The PDK used here is IHP SG13G2 with a modified .lib file: the timing, capacitance and power values were changed, while the .lef, .gds and wire RC files are unchanged. All results below are for the modified .lib, and differ from what the original PDK gives.

<file path="config.mk">
export PLATFORM = ihp-sg13g2
export DESIGN_NAME = overflow_kv_store
export DESIGN_NICKNAME = d
export VERILOG_FILES = /design/src/rtl/hash_pkg.sv /design/src/rtl/overflow_kv_store.sv
export SDC_FILE = /design/constraint.sdc
export NUM_CORES = 1
export LEC_CHECK = 0
export ABC_AREA = 1
export BUFFER_PORTS_ARGS = -buffer_cell sg13g2_buf_2
export CORE_UTILIZATION = 65
export DETAILED_ROUTE_END_ITERATION = 6
export LIB_FILES = /design/modified/sg13g2_stdcell_typ_1p20V_25C.lib
export PLACE_DENSITY = 0.88
export SLEW_MARGIN = 20
export SYNTH_ARGS = -nofsm -noshare
export SYNTH_HDL_FRONTEND = slang
export SYNTH_SLANG_ARGS = --single-unit
</file>
<file path="constraint.sdc">
create_clock -name clk -period 3.75 [get_ports clk]
set_input_delay 0.1875 -clock clk [delete_from_list [all_inputs] [get_ports clk]]
set_output_delay 0.1875 -clock clk [all_outputs]
set_load 0.005 [all_outputs]
</file>
<file path="src/rtl/hash_pkg.sv">
// rtl/hash_pkg.sv - shared operation and FSM encodings for the hash/overflow key-value blocks
package hash_pkg;

  typedef enum logic [1:0] {
    OP_LOOKUP = 2'b00,
    OP_INSERT = 2'b01,
    OP_DELETE = 2'b10,
    OP_RSVD   = 2'b11
  } op_e;

  typedef enum logic [1:0] {
    IDLE   = 2'b00,
    SEARCH = 2'b01,
    RESP   = 2'b10
  } state_e;

endpackage

</file>
<file path="src/rtl/overflow_kv_store.sv">
// rtl/overflow_kv_store.sv - linear-scan overflow key/value table, one entry compared per cycle
module overflow_kv_store
  import hash_pkg::*;
#(
  parameter int WIDTH      = 32,
  parameter int VALUE_SIZE = 32,
  parameter int DEPTH      = 16
) (
  input  logic                       clk,
  input  logic                       reset,
  input  logic                       req_valid,
  output logic                       req_ready,
  input  logic [1:0]                 operation,
  input  logic [WIDTH-1:0]           key,
  input  logic [VALUE_SIZE-1:0]      value_in,
  output logic                       resp_valid,
  input  logic                       resp_ready,
  output logic [VALUE_SIZE-1:0]      value_out,
  output logic                       hit,
  output logic                       success,
  output logic [$clog2(DEPTH+1)-1:0] count,
  output logic                       full
);

  localparam int IW = $clog2(DEPTH);
  localparam int CW = $clog2(DEPTH+1);

  state_e                state;
  op_e                   op_q;
  logic [WIDTH-1:0]      key_q;
  logic [VALUE_SIZE-1:0] val_q;
  logic [IW-1:0]         idx;
  logic [IW-1:0]         free_idx;
  logic                  free_found;

  logic [DEPTH-1:0]      valid;
  logic [WIDTH-1:0]      keys [DEPTH];
  logic [VALUE_SIZE-1:0] vals [DEPTH];

  logic          match;
  logic          last;
  logic          slot_avail;
  logic [IW-1:0] slot;

  // The entry under inspection in the final cycle may itself be the first free slot.
  always_comb begin
    match      = valid[idx] && (keys[idx] == key_q);
    last       = (idx == IW'(DEPTH-1));
    slot_avail = free_found || !valid[idx];
    slot       = free_found ? free_idx : idx;
  end

  always_ff @(posedge clk) begin
    if (reset) begin
      state      <= IDLE;
      req_ready  <= 1'b1;
      resp_valid <= 1'b0;
      hit        <= 1'b0;
      success    <= 1'b0;
      value_out  <= '0;
      valid      <= '0;
      count      <= '0;
      full       <= 1'b0;
      idx        <= '0;
      free_idx   <= '0;
      free_found <= 1'b0;
      op_q       <= OP_LOOKUP;
      key_q      <= '0;
      val_q      <= '0;
    end else begin
      case (state)
        IDLE: begin
          if (req_valid) begin
            op_q       <= op_e'(operation);
            key_q      <= key;
            val_q      <= value_in;
            idx        <= '0;
            free_found <= 1'b0;
            req_ready  <= 1'b0;
            if (op_e'(operation) == OP_RSVD) begin
              state      <= RESP;
              resp_valid <= 1'b1;
              hit        <= 1'b0;
              success    <= 1'b0;
              value_out  <= '0;
            end else begin
              state <= SEARCH;
            end
          end
        end

        SEARCH: begin
          if (match) begin
            state      <= RESP;
            resp_valid <= 1'b1;
            hit        <= 1'b1;
            success    <= 1'b1;
            value_out  <= '0;
            case (op_q)
              OP_LOOKUP: value_out <= vals[idx];
              OP_INSERT: vals[idx] <= val_q;
              OP_DELETE: begin
                valid[idx] <= 1'b0;
                count      <= count - CW'(1);
                full       <= 1'b0;
              end
              default: ;
            endcase
          end else if (last) begin
            state      <= RESP;
            resp_valid <= 1'b1;
            hit        <= 1'b0;
            value_out  <= '0;
            if (op_q == OP_INSERT && slot_avail) begin
              keys[slot]  <= key_q;
              vals[slot]  <= val_q;
              valid[slot] <= 1'b1;
              count       <= count + CW'(1);
              full        <= (count == CW'(DEPTH-1));
              success     <= 1'b1;
            end else begin
              success <= 1'b0;
            end
          end else begin
            if (!valid[idx] && !free_found) begin
              free_found <= 1'b1;
              free_idx   <= idx;
            end
            idx <= idx + IW'(1);
          end
        end

        RESP: begin
          if (resp_ready) begin
            state      <= IDLE;
            resp_valid <= 1'b0;
            req_ready  <= 1'b1;
          end
        end

        default: begin
          state     <= IDLE;
          req_ready <= 1'b1;
        end
      endcase
    end
  end

endmodule

</file>
<file path="ihp-sg13g2_excerpts/config.mk">
# From ihp-sg13g2/config.mk (excerpt)
# The design's config.mk overrides what is set with ?=.
export DONT_USE_CELLS += \
sg13g2_lgcp_1 \
sg13g2_sighold \
sg13g2_slgcp_1 \
sg13g2_dfrbp_2
export MIN_ROUTING_LAYER    ?= Metal2
export MAX_ROUTING_LAYER    ?= Metal5
</file>
<file path="ihp-sg13g2_excerpts/tech.lef">
# From ihp-sg13g2/lef/sg13g2_tech.lef (excerpt)
LAYER Metal2
  TYPE ROUTING ;
  DIRECTION VERTICAL ;
  PITCH 0.48 ;
  WIDTH 0.20 ;
END Metal2
LAYER Metal3
  TYPE ROUTING ;
  DIRECTION HORIZONTAL ;
  PITCH 0.42 ;
  WIDTH 0.20 ;
END Metal3
LAYER Metal4
  TYPE ROUTING ;
  DIRECTION VERTICAL ;
  PITCH 0.48 ;
  WIDTH 0.20 ;
END Metal4
LAYER Metal5
  TYPE ROUTING ;
  DIRECTION HORIZONTAL ;
  PITCH 0.42 ;
  WIDTH 0.20 ;
END Metal5
# From ihp-sg13g2/lef/sg13g2_stdcell.lef (excerpt)
SITE CoreSite
  CLASS CORE ;
  SIZE 0.48 BY 3.78 ;
END CoreSite
</file>
<file path="ihp-sg13g2_excerpts/setRC.tcl">
# From ihp-sg13g2/setRC.tcl (excerpt)
# kohm/um and pF/um, for estimates until the routed wires are extracted.
set_layer_rc -layer Metal2 -resistance 2.53519E-03 -capacitance 1.69121E-04
set_layer_rc -layer Metal3 -resistance 1.54329E-03 -capacitance 1.82832E-04
set_layer_rc -layer Metal4 -resistance 6.31424E-04 -capacitance 1.66454E-04
set_layer_rc -layer Metal5 -resistance 6.84051E-04 -capacitance 8.57431E-05
set_wire_rc -signal -resistance 2.07259E-03 -capacitance 1.73072E-04
set_wire_rc -clock -resistance 2.48603E-03 -capacitance 1.44812E-04
</file>
<file path="ihp-sg13g2_excerpts/modified/cells.lib">
/* Modified .lib (not the original IHP SG13G2 values) */
/* An excerpt, not the whole library; the values are the modified ones that the flow read. It holds,
   for a selection of cell families, the type with the most total area after synthesis. Some cells
   of the worst setup path after layout are included. Some of that path's arcs have their delay
   table, with only the index points near the path's slews and loads. The other tables are samples,
   cut to their first index points. Everything else is left out. */
/* /design/modified/sg13g2_stdcell_typ_1p20V_25C.lib (modified) */
library (sg13g2_stdcell_typ_1p20V_25C) {
  delay_model : table_lookup;
  capacitive_load_unit (1,pf);
  leakage_power_unit : "1pW";
  time_unit : "1ns";
  voltage_unit : "1V";
  input_threshold_pct_fall : 50;
  input_threshold_pct_rise : 50;
  nom_voltage : 1.2;
  output_threshold_pct_fall : 50;
  output_threshold_pct_rise : 50;
  slew_lower_threshold_pct_fall : 20;
  slew_lower_threshold_pct_rise : 20;
  slew_upper_threshold_pct_fall : 80;
  slew_upper_threshold_pct_rise : 80;
  power_lut_template (POWER_7x7ds1) {
    variable_1 : input_transition_time;
    variable_2 : total_output_net_capacitance;
  }
  lu_table_template (TIMING_DELAY_7x7ds1) {
    variable_1 : input_net_transition;
    variable_2 : total_output_net_capacitance;
  }
  power_lut_template (passive_POWER_7x1ds1) {
    variable_1 : input_transition_time;
  }
  cell (sg13g2_a21oi_1) {
    area : 9.072;
    cell_leakage_power : 101.885;
    pin (Y) {
      direction : "output";
      function : "!((A1*A2)+B1)";
      timing () {
        related_pin : "A1";
        timing_sense : negative_unate;
        timing_type : combinational;
        cell_rise (TIMING_DELAY_7x7ds1) {
          index_1 ("0.0186, 0.0966, 0.174");
          index_2 ("0.001, 0.0234, 0.039");
          values ( \
            "0.0394046, 0.150111, 0.225738", \
            "0.0610242, 0.177376, 0.25336", \
            "0.0728587, 0.2003, 0.27725" \
          );
        }
      }
    }
    pin (A1) {
      direction : "input";
      capacitance : 0.00319476;
    }
    pin (A2) {
      direction : "input";
      capacitance : 0.00323246;
    }
    pin (B1) {
      direction : "input";
      capacitance : 0.00305099;
    }
  }
  cell (sg13g2_and2_1) {
    area : 9.072;
    cell_leakage_power : 123.849;
    pin (X) {
      direction : "output";
      function : "(A*B)";
      timing () {
        related_pin : "A";
        timing_sense : positive_unate;
        timing_type : combinational;
        cell_rise (TIMING_DELAY_7x7ds1) {
          index_1 ("0.0186, 0.0966, 0.174");
          index_2 ("0.001, 0.0234, 0.039");
          values ( \
            "0.0596677, 0.121574, 0.160907", \
            "0.0886385, 0.151421, 0.190685", \
            "0.10765, 0.171176, 0.210643" \
          );
        }
      }
    }
    pin (A) {
      direction : "input";
      capacitance : 0.00274596;
    }
    pin (B) {
      direction : "input";
      capacitance : 0.00273901;
    }
  }
  cell (sg13g2_buf_1) {
    area : 7.2576;
    pin (X) {
      direction : "output";
      function : "A";
      timing () {
        related_pin : "A";
        timing_sense : positive_unate;
        timing_type : combinational;
        cell_rise (TIMING_DELAY_7x7ds1) {
          index_1 ("0.0186, 0.0966, 0.174");
          index_2 ("0.0234, 0.039, 0.0648");
          values ( \
            "0.0657295, 0.0905679, 0.131567", \
            "0.08506, 0.109939, 0.150873", \
            "0.097344, 0.122176, 0.163179" \
          );
        }
        cell_fall (TIMING_DELAY_7x7ds1) {
          index_1 ("0.0186, 0.0966");
          index_2 ("0.0234, 0.039, 0.0648");
          values ( \
            "0.0614979, 0.0813812, 0.114096", \
            "0.0810175, 0.100938, 0.133679" \
          );
        }
      }
    }
    pin (A) {
      direction : "input";
      capacitance : 0.00248973;
    }
  }
  cell (sg13g2_buf_8) {
    area : 23.5872;
    cell_leakage_power : 630.348;
    pin (X) {
      direction : "output";
      function : "A";
    }
    pin (A) {
      direction : "input";
      capacitance : 0.00942236;
    }
  }
  cell (sg13g2_dfrbpq_1) {
    area : 48.9888;
    cell_leakage_power : 423.728;
    pin (Q) {
      direction : "output";
      function : "IQ";
      timing () {
        related_pin : "CLK";
        timing_sense : non_unate;
        timing_type : rising_edge;
        cell_rise (TIMING_DELAY_7x7ds1) {
          index_1 ("0.0186, 0.0966");
          index_2 ("0.0234, 0.039, 0.0648");
          values ( \
            "0.214909, 0.256926, 0.32664", \
            "0.251911, 0.29404, 0.363407" \
          );
        }
      }
    }
    pin (CLK) {
      direction : "input";
      capacitance : 0.00265889;
      internal_power () {
        rise_power (passive_POWER_7x1ds1) {
          index_1 ("0.0186, 0.0966");
          values ( \
            "0.00927931, 0.00895482" \
          );
        }
      }
    }
    pin (D) {
      direction : "input";
      capacitance : 0.00136284;
    }
    pin (RESET_B) {
      direction : "input";
      capacitance : 0.00488319;
    }
    ff (IQ,IQN) {
      clear : "RESET_B'";
      clocked_on : "CLK";
      next_state : "D";
    }
  }
  cell (sg13g2_inv_1) {
    area : 5.4432;
    cell_leakage_power : 44.7323;
    pin (Y) {
      direction : "output";
      function : "!(A)";
      timing () {
        related_pin : "A";
        timing_sense : negative_unate;
        timing_type : combinational;
        cell_rise (TIMING_DELAY_7x7ds1) {
          index_1 ("0.0186, 0.0966");
          index_2 ("0.001, 0.0234, 0.039");
          values ( \
            "0.0133671, 0.055183, 0.0832891", \
            "0.0258917, 0.0827964, 0.112022" \
          );
        }
      }
    }
    pin (A) {
      direction : "input";
      capacitance : 0.0028101;
    }
  }
  cell (sg13g2_mux2_1) {
    area : 18.144;
    cell_leakage_power : 155.194;
    pin (X) {
      direction : "output";
      function : "(!S*A0)+(S*A1)";
      timing () {
        related_pin : "A0";
        timing_sense : positive_unate;
        timing_type : combinational;
        cell_rise (TIMING_DELAY_7x7ds1) {
          index_1 ("0.0186, 0.0966");
          index_2 ("0.001, 0.0234, 0.039");
          values ( \
            "0.0521009, 0.0986729, 0.127947", \
            "0.0755211, 0.122313, 0.15165" \
          );
        }
      }
    }
    pin (A0) {
      direction : "input";
      capacitance : 0.00350349;
    }
    pin (A1) {
      direction : "input";
      capacitance : 0.00363461;
    }
    pin (S) {
      direction : "input";
      capacitance : 0.00636339;
    }
  }
  cell (sg13g2_nand2_1) {
    area : 7.2576;
    cell_leakage_power : 80.4331;
    pin (Y) {
      direction : "output";
      function : "!(A*B)";
      internal_power () {
        related_pin : "B";
        rise_power (POWER_7x7ds1) {
          index_1 ("0.0186, 0.0966");
          index_2 ("0.001, 0.0234");
          values ( \
            "0.00149616, 0.00160932", \
            "0.00137915, 0.00150491" \
          );
        }
      }
    }
    pin (A) {
      direction : "input";
      capacitance : 0.00268391;
    }
    pin (B) {
      direction : "input";
      capacitance : 0.00276965;
    }
  }
  cell (sg13g2_nand3b_1) {
    area : 12.7008;
    pin (Y) {
      direction : "output";
      function : "!(!A_N*B*C)";
      timing () {
        related_pin : "A_N";
        timing_sense : positive_unate;
        timing_type : combinational;
        cell_fall (TIMING_DELAY_7x7ds1) {
          index_1 ("0.0186, 0.0966");
          index_2 ("0.001, 0.0234, 0.039");
          values ( \
            "0.0510192, 0.143418, 0.205943", \
            "0.072165, 0.164577, 0.227281" \
          );
        }
      }
    }
    pin (A_N) {
      direction : "input";
      capacitance : 0.00206698;
    }
    pin (B) {
      direction : "input";
      capacitance : 0.00276497;
    }
    pin (C) {
      direction : "input";
      capacitance : 0.00278055;
    }
  }
  cell (sg13g2_nor2_1) {
    area : 7.2576;
    cell_leakage_power : 68.8265;
    pin (Y) {
      direction : "output";
      function : "!(A+B)";
    }
    pin (A) {
      direction : "input";
      capacitance : 0.00364882;
    }
    pin (B) {
      direction : "input";
      capacitance : 0.00350287;
    }
  }
  cell (sg13g2_nor2_2) {
    area : 10.8864;
    pin (Y) {
      direction : "output";
      function : "!(A+B)";
      timing () {
        related_pin : "B";
        timing_sense : negative_unate;
        timing_type : combinational;
        cell_rise (TIMING_DELAY_7x7ds1) {
          index_1 ("0.0186, 0.0966");
          index_2 ("0.001, 0.0234, 0.039, 0.0648");
          values ( \
            "0.0205002, 0.0655494, 0.0956835, 0.145042", \
            "0.034046, 0.0879397, 0.118751, 0.168455" \
          );
        }
      }
    }
    pin (A) {
      direction : "input";
      capacitance : 0.00696398;
    }
    pin (B) {
      direction : "input";
      capacitance : 0.00672518;
    }
  }
  cell (sg13g2_nor2b_2) {
    area : 12.7008;
    pin (Y) {
      direction : "output";
      function : "!(A+!B_N)";
      timing () {
        related_pin : "A";
        timing_sense : negative_unate;
        timing_type : combinational;
        cell_rise (TIMING_DELAY_7x7ds1) {
          index_1 ("0.0186, 0.0966");
          index_2 ("0.0468, 0.078");
          values ( \
            "0.110166, 0.169681", \
            "0.13348, 0.193088" \
          );
        }
      }
    }
    pin (A) {
      direction : "input";
      capacitance : 0.00680598;
    }
    pin (B_N) {
      direction : "input";
      capacitance : 0.00321656;
    }
  }
  cell (sg13g2_o21ai_1) {
    area : 9.072;
    cell_leakage_power : 130.439;
    pin (Y) {
      direction : "output";
      function : "!((A1+A2)*B1)";
      timing () {
        related_pin : "A2";
        timing_sense : negative_unate;
        timing_type : combinational;
        cell_rise (TIMING_DELAY_7x7ds1) {
          index_1 ("0.0186, 0.0966, 0.174");
          index_2 ("0.001, 0.0234, 0.039, 0.0648");
          values ( \
            "0.043278, 0.160109, 0.239565, 0.37082", \
            "0.0650441, 0.186474, 0.26619, 0.397532", \
            "0.0803211, 0.212228, 0.292268, 0.42364" \
          );
        }
      }
      internal_power () {
        related_pin : "B1";
        rise_power (POWER_7x7ds1) {
          index_1 ("0.0186, 0.0966");
          index_2 ("0.001, 0.0234");
          values ( \
            "0.00113925, 0.00148473", \
            "0.00103608, 0.00132595" \
          );
        }
      }
    }
    pin (A1) {
      direction : "input";
      capacitance : 0.00310183;
    }
    pin (A2) {
      direction : "input";
      capacitance : 0.00307335;
    }
    pin (B1) {
      direction : "input";
      capacitance : 0.00295286;
    }
  }
  cell (sg13g2_or3_1) {
    area : 12.7008;
    cell_leakage_power : 89.0038;
    pin (X) {
      direction : "output";
      function : "(A+B+C)";
      timing () {
        related_pin : "A";
        timing_sense : positive_unate;
        timing_type : combinational;
        cell_rise (TIMING_DELAY_7x7ds1) {
          index_1 ("0.0186, 0.0966, 0.174");
          index_2 ("0.001, 0.0234, 0.039");
          values ( \
            "0.0451895, 0.0925379, 0.123135", \
            "0.0738094, 0.121434, 0.152003", \
            "0.0932673, 0.141656, 0.172199" \
          );
        }
      }
    }
    pin (A) {
      direction : "input";
      capacitance : 0.00267206;
    }
    pin (B) {
      direction : "input";
      capacitance : 0.00260346;
    }
    pin (C) {
      direction : "input";
      capacitance : 0.00247517;
    }
  }
  cell (sg13g2_tiehi) {
    area : 7.2576;
    cell_leakage_power : 59.8081;
    pin (L_HI) {
      direction : "output";
      function : "1";
    }
  }
  cell (sg13g2_xnor2_1) {
    area : 14.5152;
    cell_leakage_power : 130.494;
    pin (Y) {
      direction : "output";
      function : "!(A^B)";
      timing () {
        related_pin : "A";
        timing_sense : non_unate;
        timing_type : combinational;
        cell_rise (TIMING_DELAY_7x7ds1) {
          index_1 ("0.0186, 0.0966");
          index_2 ("0.001, 0.0234, 0.039");
          values ( \
            "0.0473246, 0.162181, 0.240422", \
            "0.0712859, 0.190167, 0.268725" \
          );
        }
      }
    }
    pin (A) {
      direction : "input";
      capacitance : 0.00601532;
    }
    pin (B) {
      direction : "input";
      capacitance : 0.00544449;
    }
  }
}
</file>
Results with the modified .lib:
# Word-level counts from Yosys, hierarchy flattened
# Memories as Yosys holds them, arrays and structs flattened. A register that Yosys moved wholly into a read port is not among the register bits.
# Cells that the tools add are included.
# totals
wordCells,144
ramBits,1024
ff_bits,135
input_bits,70
n_memories,2
output_inout_bits,42
# classes
n_eq_ne,16
n_lt_le_gt_ge,4
n_mux,74
n_reduce_logical,24
n_bitwise,6
addsub,3
# memory_table
name,words,width,read_ports,rd_ports_with_merged_regs,wr,line,rtl
keys,16,32,1,1,1,overflow_kv_store.sv:37,logic [WIDTH-1:0] keys [DEPTH];
vals,16,32,1,1,1,overflow_kv_store.sv:38,logic [VALUE_SIZE-1:0] vals [DEPTH];
# op_table
operator,count
$mux 32,6
$mux 16,4
$pmux 32 s2,1
$mux 4,9
$mux 1,35
$eq 32x32->1,1
$reduce_or 32->1,1
$mux 5,4
$and 16x16->16,1
$not 16->16,1
$or 16x16->16,1
$reduce_and 4->1,4
$ne 2x2->1 const B,6
$lt 4x5->1 const B,2
$mux 2,5
$reduce_and 5->1,2
$demux 1 s4,2
$ge 4x1->1 const B,2
$pmux 4 s2,1
$eq 2x2->1 const B,3
$pmux 1 s2,3
$pmux 1 s3,2
$pmux 2 s3,1
$reduce_and 3->1,2
other kinds (17),28

# Logic depth before layout (Yosys ltp)
# depth
word_depth,13
mapped_depth,29
ltp_nobuf,23

# Least setup slack after synthesis
# No wires, ideal clock.
# synth_path
kind,register to register
from,register (tool-made name)
to,memory vals[12][13]
required_ns,3.634
n_path_buf,7
slack_ns,2.300
path_stages_with_launch,27
t_arrival_ns,1.334
setup_time_ns,0.116
path_cell_list,dfrbpq_1 -> buf_16 -> inv_8 -> buf_16 -> buf_16 -> nand2_2 -> nand3_1 -> nand3_1 -> nand3_1 -> nand2_2 -> xnor2_1 -> nand2_2 -> nor2_2 -> nand3_1 -> inv_1 -> nand3_1 -> buf_8 -> nand2_2 -> buf_8 -> o21ai_1 -> nand2b_2 -> nor2_2 -> nand2_2 -> buf_8 -> buf_8 -> nand2_2 -> o21ai_1
# synth_lines
element,line
"end, declared",overflow_kv_store.sv:38

# Cells and area after synthesis, for the excerpt's cell types
# synth_cells_by_type
lib_cell,count,area_um2
dfrbpq_1,1163,56974.0
o21ai_1,1497,13580.8
nand2_1,1549,11242.0
buf_8,132,3113.5
a21oi_1,304,2757.9
inv_1,425,2313.4
buf_1,245,1778.1
nor2_1,156,1132.2
nand3b_1,42,533.4
mux2_1,16,290.3
and2_1,17,154.2
nor2_2,10,108.9
xnor2_1,6,87.1
nor2b_2,2,25.4
or3_1,1,12.7
tiehi,1,7.3
types not in the excerpt (18),1118,12296.0
all cells,6684,106407.1

# Worst setup path after layout, arc by arc
# With extracted wires. A load is pins plus wire; the timer also models wire resistance, so a delay can differ from the table's value at that load.
# layout_path_start
kind,register to register
launch_clk_at_ns,0.2290
# layout_path_arcs
lib_cell,pins,edge_in_out,wire_delay_in_ns,input_slew_ns,output_load_pF,cell_delay_ns
dfrbpq_1,CLK -> Q,rise -> rise,0.0000,0.0134,0.0259,0.2191
buf_1,A -> X,rise -> rise,0.0001,0.1076,0.0310,0.0988
buf_1,A -> X,rise -> rise,0.0003,0.0755,0.0288,0.0881
buf_1,A -> X,rise -> rise,0.0006,0.0704,0.0504,0.1202
buf_1,A -> X,rise -> rise,0.0014,0.1193,0.0331,0.1038
buf_1,A -> X,rise -> rise,0.0002,0.0802,0.0303,0.0917
buf_1,A -> X,rise -> rise,0.0006,0.0738,0.0246,0.0812
buf_1,A -> X,rise -> rise,0.0003,0.0607,0.0302,0.0868
nor2_1,A -> Y,rise -> fall,0.0002,0.0735,0.0049,0.0364
nand3b_1,A_N -> Y,fall -> fall,0.0000,0.0236,0.0069,0.0765
nand3_1,A -> Y,fall -> rise,0.0001,0.0561,0.0042,0.0318
nand3_1,B -> Y,rise -> fall,0.0000,0.0343,0.0115,0.0823
[... 6 more ...],--,--,--,--,--,--
nor2b_2,A -> Y,fall -> rise,0.0001,0.0697,0.0671,0.1611
nand2_2,A -> Y,rise -> fall,0.0060,0.1892,0.0109,0.0630
o21ai_1,A2 -> Y,fall -> rise,0.0001,0.0541,0.0249,0.1793
nand2_2,B -> Y,rise -> fall,0.0007,0.1997,0.0185,0.0842
nor2_2,B -> Y,fall -> rise,0.0001,0.0564,0.0271,0.0833
nand2_2,A -> Y,rise -> fall,0.0005,0.0842,0.0365,0.0913
buf_1,A -> X,fall -> fall,0.0003,0.0844,0.0282,0.0838
buf_1,A -> X,fall -> fall,0.0007,0.0534,0.0352,0.0849
buf_1,A -> X,fall -> fall,0.0009,0.0653,0.0244,0.0743
buf_1,A -> X,fall -> fall,0.0003,0.0468,0.0317,0.0788
buf_1,A -> X,fall -> fall,0.0002,0.0593,0.0302,0.0800
o21ai_1,A2 -> Y,fall -> rise,0.0005,0.0567,0.0072,0.0867
# layout_capture
t_arrival_ns,2.8788
required_ns,3.8420
slack_ns,0.9632

Results with the modified .lib:
==> metrics.md <==
| Metric | Value |
|---|---|
| Status | finished with violations |
| Violated checks | fanout limit |
| Fin. Hold Viols | 0 |
| Largest net degree at the start of global routing | 17 |
| Reg clk slew, reported paths | 0.01 ns |
| Crit path buffers/inverters | 12 |
| Dpl cell area | 0.113 mm2 |
| Worst setup SP type | flop |
| Initial Util | between 60 and 70% |
| Clock Latency Late Sink | 0.24 ns |
| Top cells by count, synth | nand2_1, o21ai_1, dfrbpq_1 |
| Count leader, synth | nand2_1 |
| Tap cells | 0 |
| Clk_skew | 0.0311 ns |
| Seq/Total Area, Yosys | a little over half |
| Post-route DRC | 0 |
| Syn Inst Count | ~6700 |
| Final WS setup | around 0.96 ns |
| Slew margin rel. | around four fifths |
| Drt pass-1 iters | 5 |
| Final setup vio count | 0 |
| Drt wl/cell | between 20 and 30 um |
| Sink Count | between 1000 and 1500 |
| Least-Margin Pin Slew | ~0.54 ns |
| Worst IR drop on VDD | 0.00749 V |
| CP Class | flop to flop |
| Area of the core | roughly 0.16 mm2 |
| Achievable Freq | between 300 and 400 MHz |
| HPWL after detailed placement | ~180000 um |
| Pre-CTS setup slack | between 1 and 1.5 ns |
| HP Class | input pin to flop |
| WP data arrival | about 2.9 ns |
| Initial antenna violation count | 0 |
| Final Slew Violations | 0 |
| Finished Core Util | between 70% and 80% |
| Area contributors post-synth | dfrbpq_1, o21ai_1, nand2_1 |
| Maxcap violations | 0 |
| Io pins | 112 |
| Leakage power | 3210 nW |
| Cell mode on critical path | buf_1 |
| Top-area cell type share of the netlist area | 53.5% |
| Vias in the first global route | between 50000 and 60000 |
| Top cell family by delay on the critical path | simple AND/OR/NAND/NOR gates |
| Vias after detailed routing | between 50000 and 60000 |
| First-pass GRT wire length | about 370000 um |
| Root buffer cell | buf_16 |
| Die ar. | 0.193 mm2 |
| Worst setup EP type | flop |
| Tmin final | roughly 2.8 ns |
| Fin crit share | about three quarters |
| Layout filler cell count | roughly 6300 |
| Total wire length | 243000 um |
| GRT Residual Overflow | 0 |
| Worst hold slack | approximately 0.11 ns |
| Dpl cells | slightly above 8000 |
| Layout cell share with drive strength beyond 1 | between 5 and 6% |
| CP max stage delay | ~0.22 ns |
| Synth Warn # | 1 |
| IO buf count | 111 |
| Pins over their fanout limit | 1 |
| Nets | approximately 8500 |
| Critical path required time | 3.84 ns |
| Power per cell area | between 200 and 250 mW/mm2 |
| Initial DRC Count | 4981 |
| Row cnt | around 110 |
| Cell Count, Final, Fillers Out | ~8400 |
| Die width | between 400 and 500 um |
| CTS tree | built |
| CTS H-tree depth | 5 |
| Synth Flop Type | dfrbpq_1 |
| N_diodes | 0 |
| Final Cell Area | ~0.12 mm2 |
| Synth area leader | dfrbpq_1 |
| Die height | 440 um |
| Total GRT Usage | 15.7% |
| RSZ-0062 raised after global routing | no |
| Antenna-violating nets left | 0 |
| Synth-to-layout area growth | 15.3% |
| Setup TNS | 0 ns |
| Seq cells post-synth | ~1200 |
| CP max stage cell | dfrbpq_1 |
| Synth unique cells | 34 |
| CP max FO | 8 |
| Clock Tree Buf Depth | 4 |
| Synthesized area per cell | approximately 16 um2 |
| Post-Syn Area | ~0.11 mm2 |
| Total CTS buffers | between 150 and 200 |
| Vias per cell | ~6.4 |
| Total power | 30.5 mW |
| Gpl congestion | ~0.50 |
| CTS resizes | 0 |
==> what timing repair did <==
action | 4_1_cts | 5_1_grt
hold endpoints to repair | 0 | 2
setup buffers | 0 | 0
hold buffers | 0 | 2
==> kinds of logic after synthesis <==
| kind of cell | count (synthesis) | synth area share (%) |
|---|---|---|
| buffers and inverters | 999 | 10.2 |
| DFF | 1163 | 53.5 |
| and+or+nand+nor | 2676 | 20.3 |
| AOI/OAI and AO/OA | 1822 | 15.6 |
| other | 1 | 0.00682 |
| xor gates and xnor gates | 7 | 0.0955 |
| muxes | 16 | 0.273 |
==> layer usage <==
layer,global-route usage (%),vias up,wire [um]
Metal5,0,-,375
Metal3,21.7,3657,94900
Metal4,2.87,75,28800
Metal1,-,25200,-
Metal2,40.5,24900,119000
==> registers in the layout, indices dropped and copies added (netlist names), named ones only <==
signal	count
valid	16
count	5
op_q	2
idx	4
value_out	32
key_q	32
free_found	1
val_q	32
vals	512
free_idx	4
state	2
hit	1
resp_valid	1
keys	512
success	1
req_ready	1
full	1
==> path summary, 6_finish.rpt <==
check	from	end	slack, ns	cells past startpoint
max	flop	vals[3][22]	0.96	29
min	value_in[2]	val_q[2]	0.11	3
max reg2reg	flop	vals[3][22]	0.96	29
min reg2reg	keys[14][7]	keys[14][7]	0.25	2
==> worst reg2reg max path, delay by kind of cell (launching register included) <==
| family | cells | stage delay (ns) |
|---|---|---|
| buffers and inverters | 12 | 1.09 |
| and+or+nand+nor | 15 | 1.08 |
| AOI/OAI and AO/OA | 2 | 0.27 |
| DFF | 1 | 0.22 |
==> where the power goes <==
part | internal [mW] | switching (mW)
clock network | 5.13 | 4.04
registers | 14.5 | 0.124
logic | 1.51 | 5.25
==> layout make-up <==
type / instances / area (um2) / area share (%)
Multi-Input combinational cell: 4521 / 38600 / 31.4
Timing Repair Buffer: 915 / 6860 / 5.59
Clock buffer: 209 / 9480 / 7.73
Clock inverter: 1 / 10.9 / 0.00887
Sequential cell: 1163 / 57000 / 46.4
Tie cell: 1163 / 8440 / 6.88
Inverter: 429 / 2360 / 1.92
==> cells in the final DEF, fill, tap and decap left out, types with 12 or more instances in the layout <==
cell type	instances
nand2_1	1549
o21ai_1	1497
dfrbpq_1	1163
tiehi	1163
buf_1	800
nand3_1	580
inv_1	425
a21oi_1	304
buf_16	209
nand2b_1	182
nor2_1	156
buf_2	113
nand2_2	93
nand3b_1	42
and2_1	17
mux2_1	16
a21o_1	15
nor3_1	13
nand4_1	13
nor2b_1	12
Power figures use the tool's default switching activity.
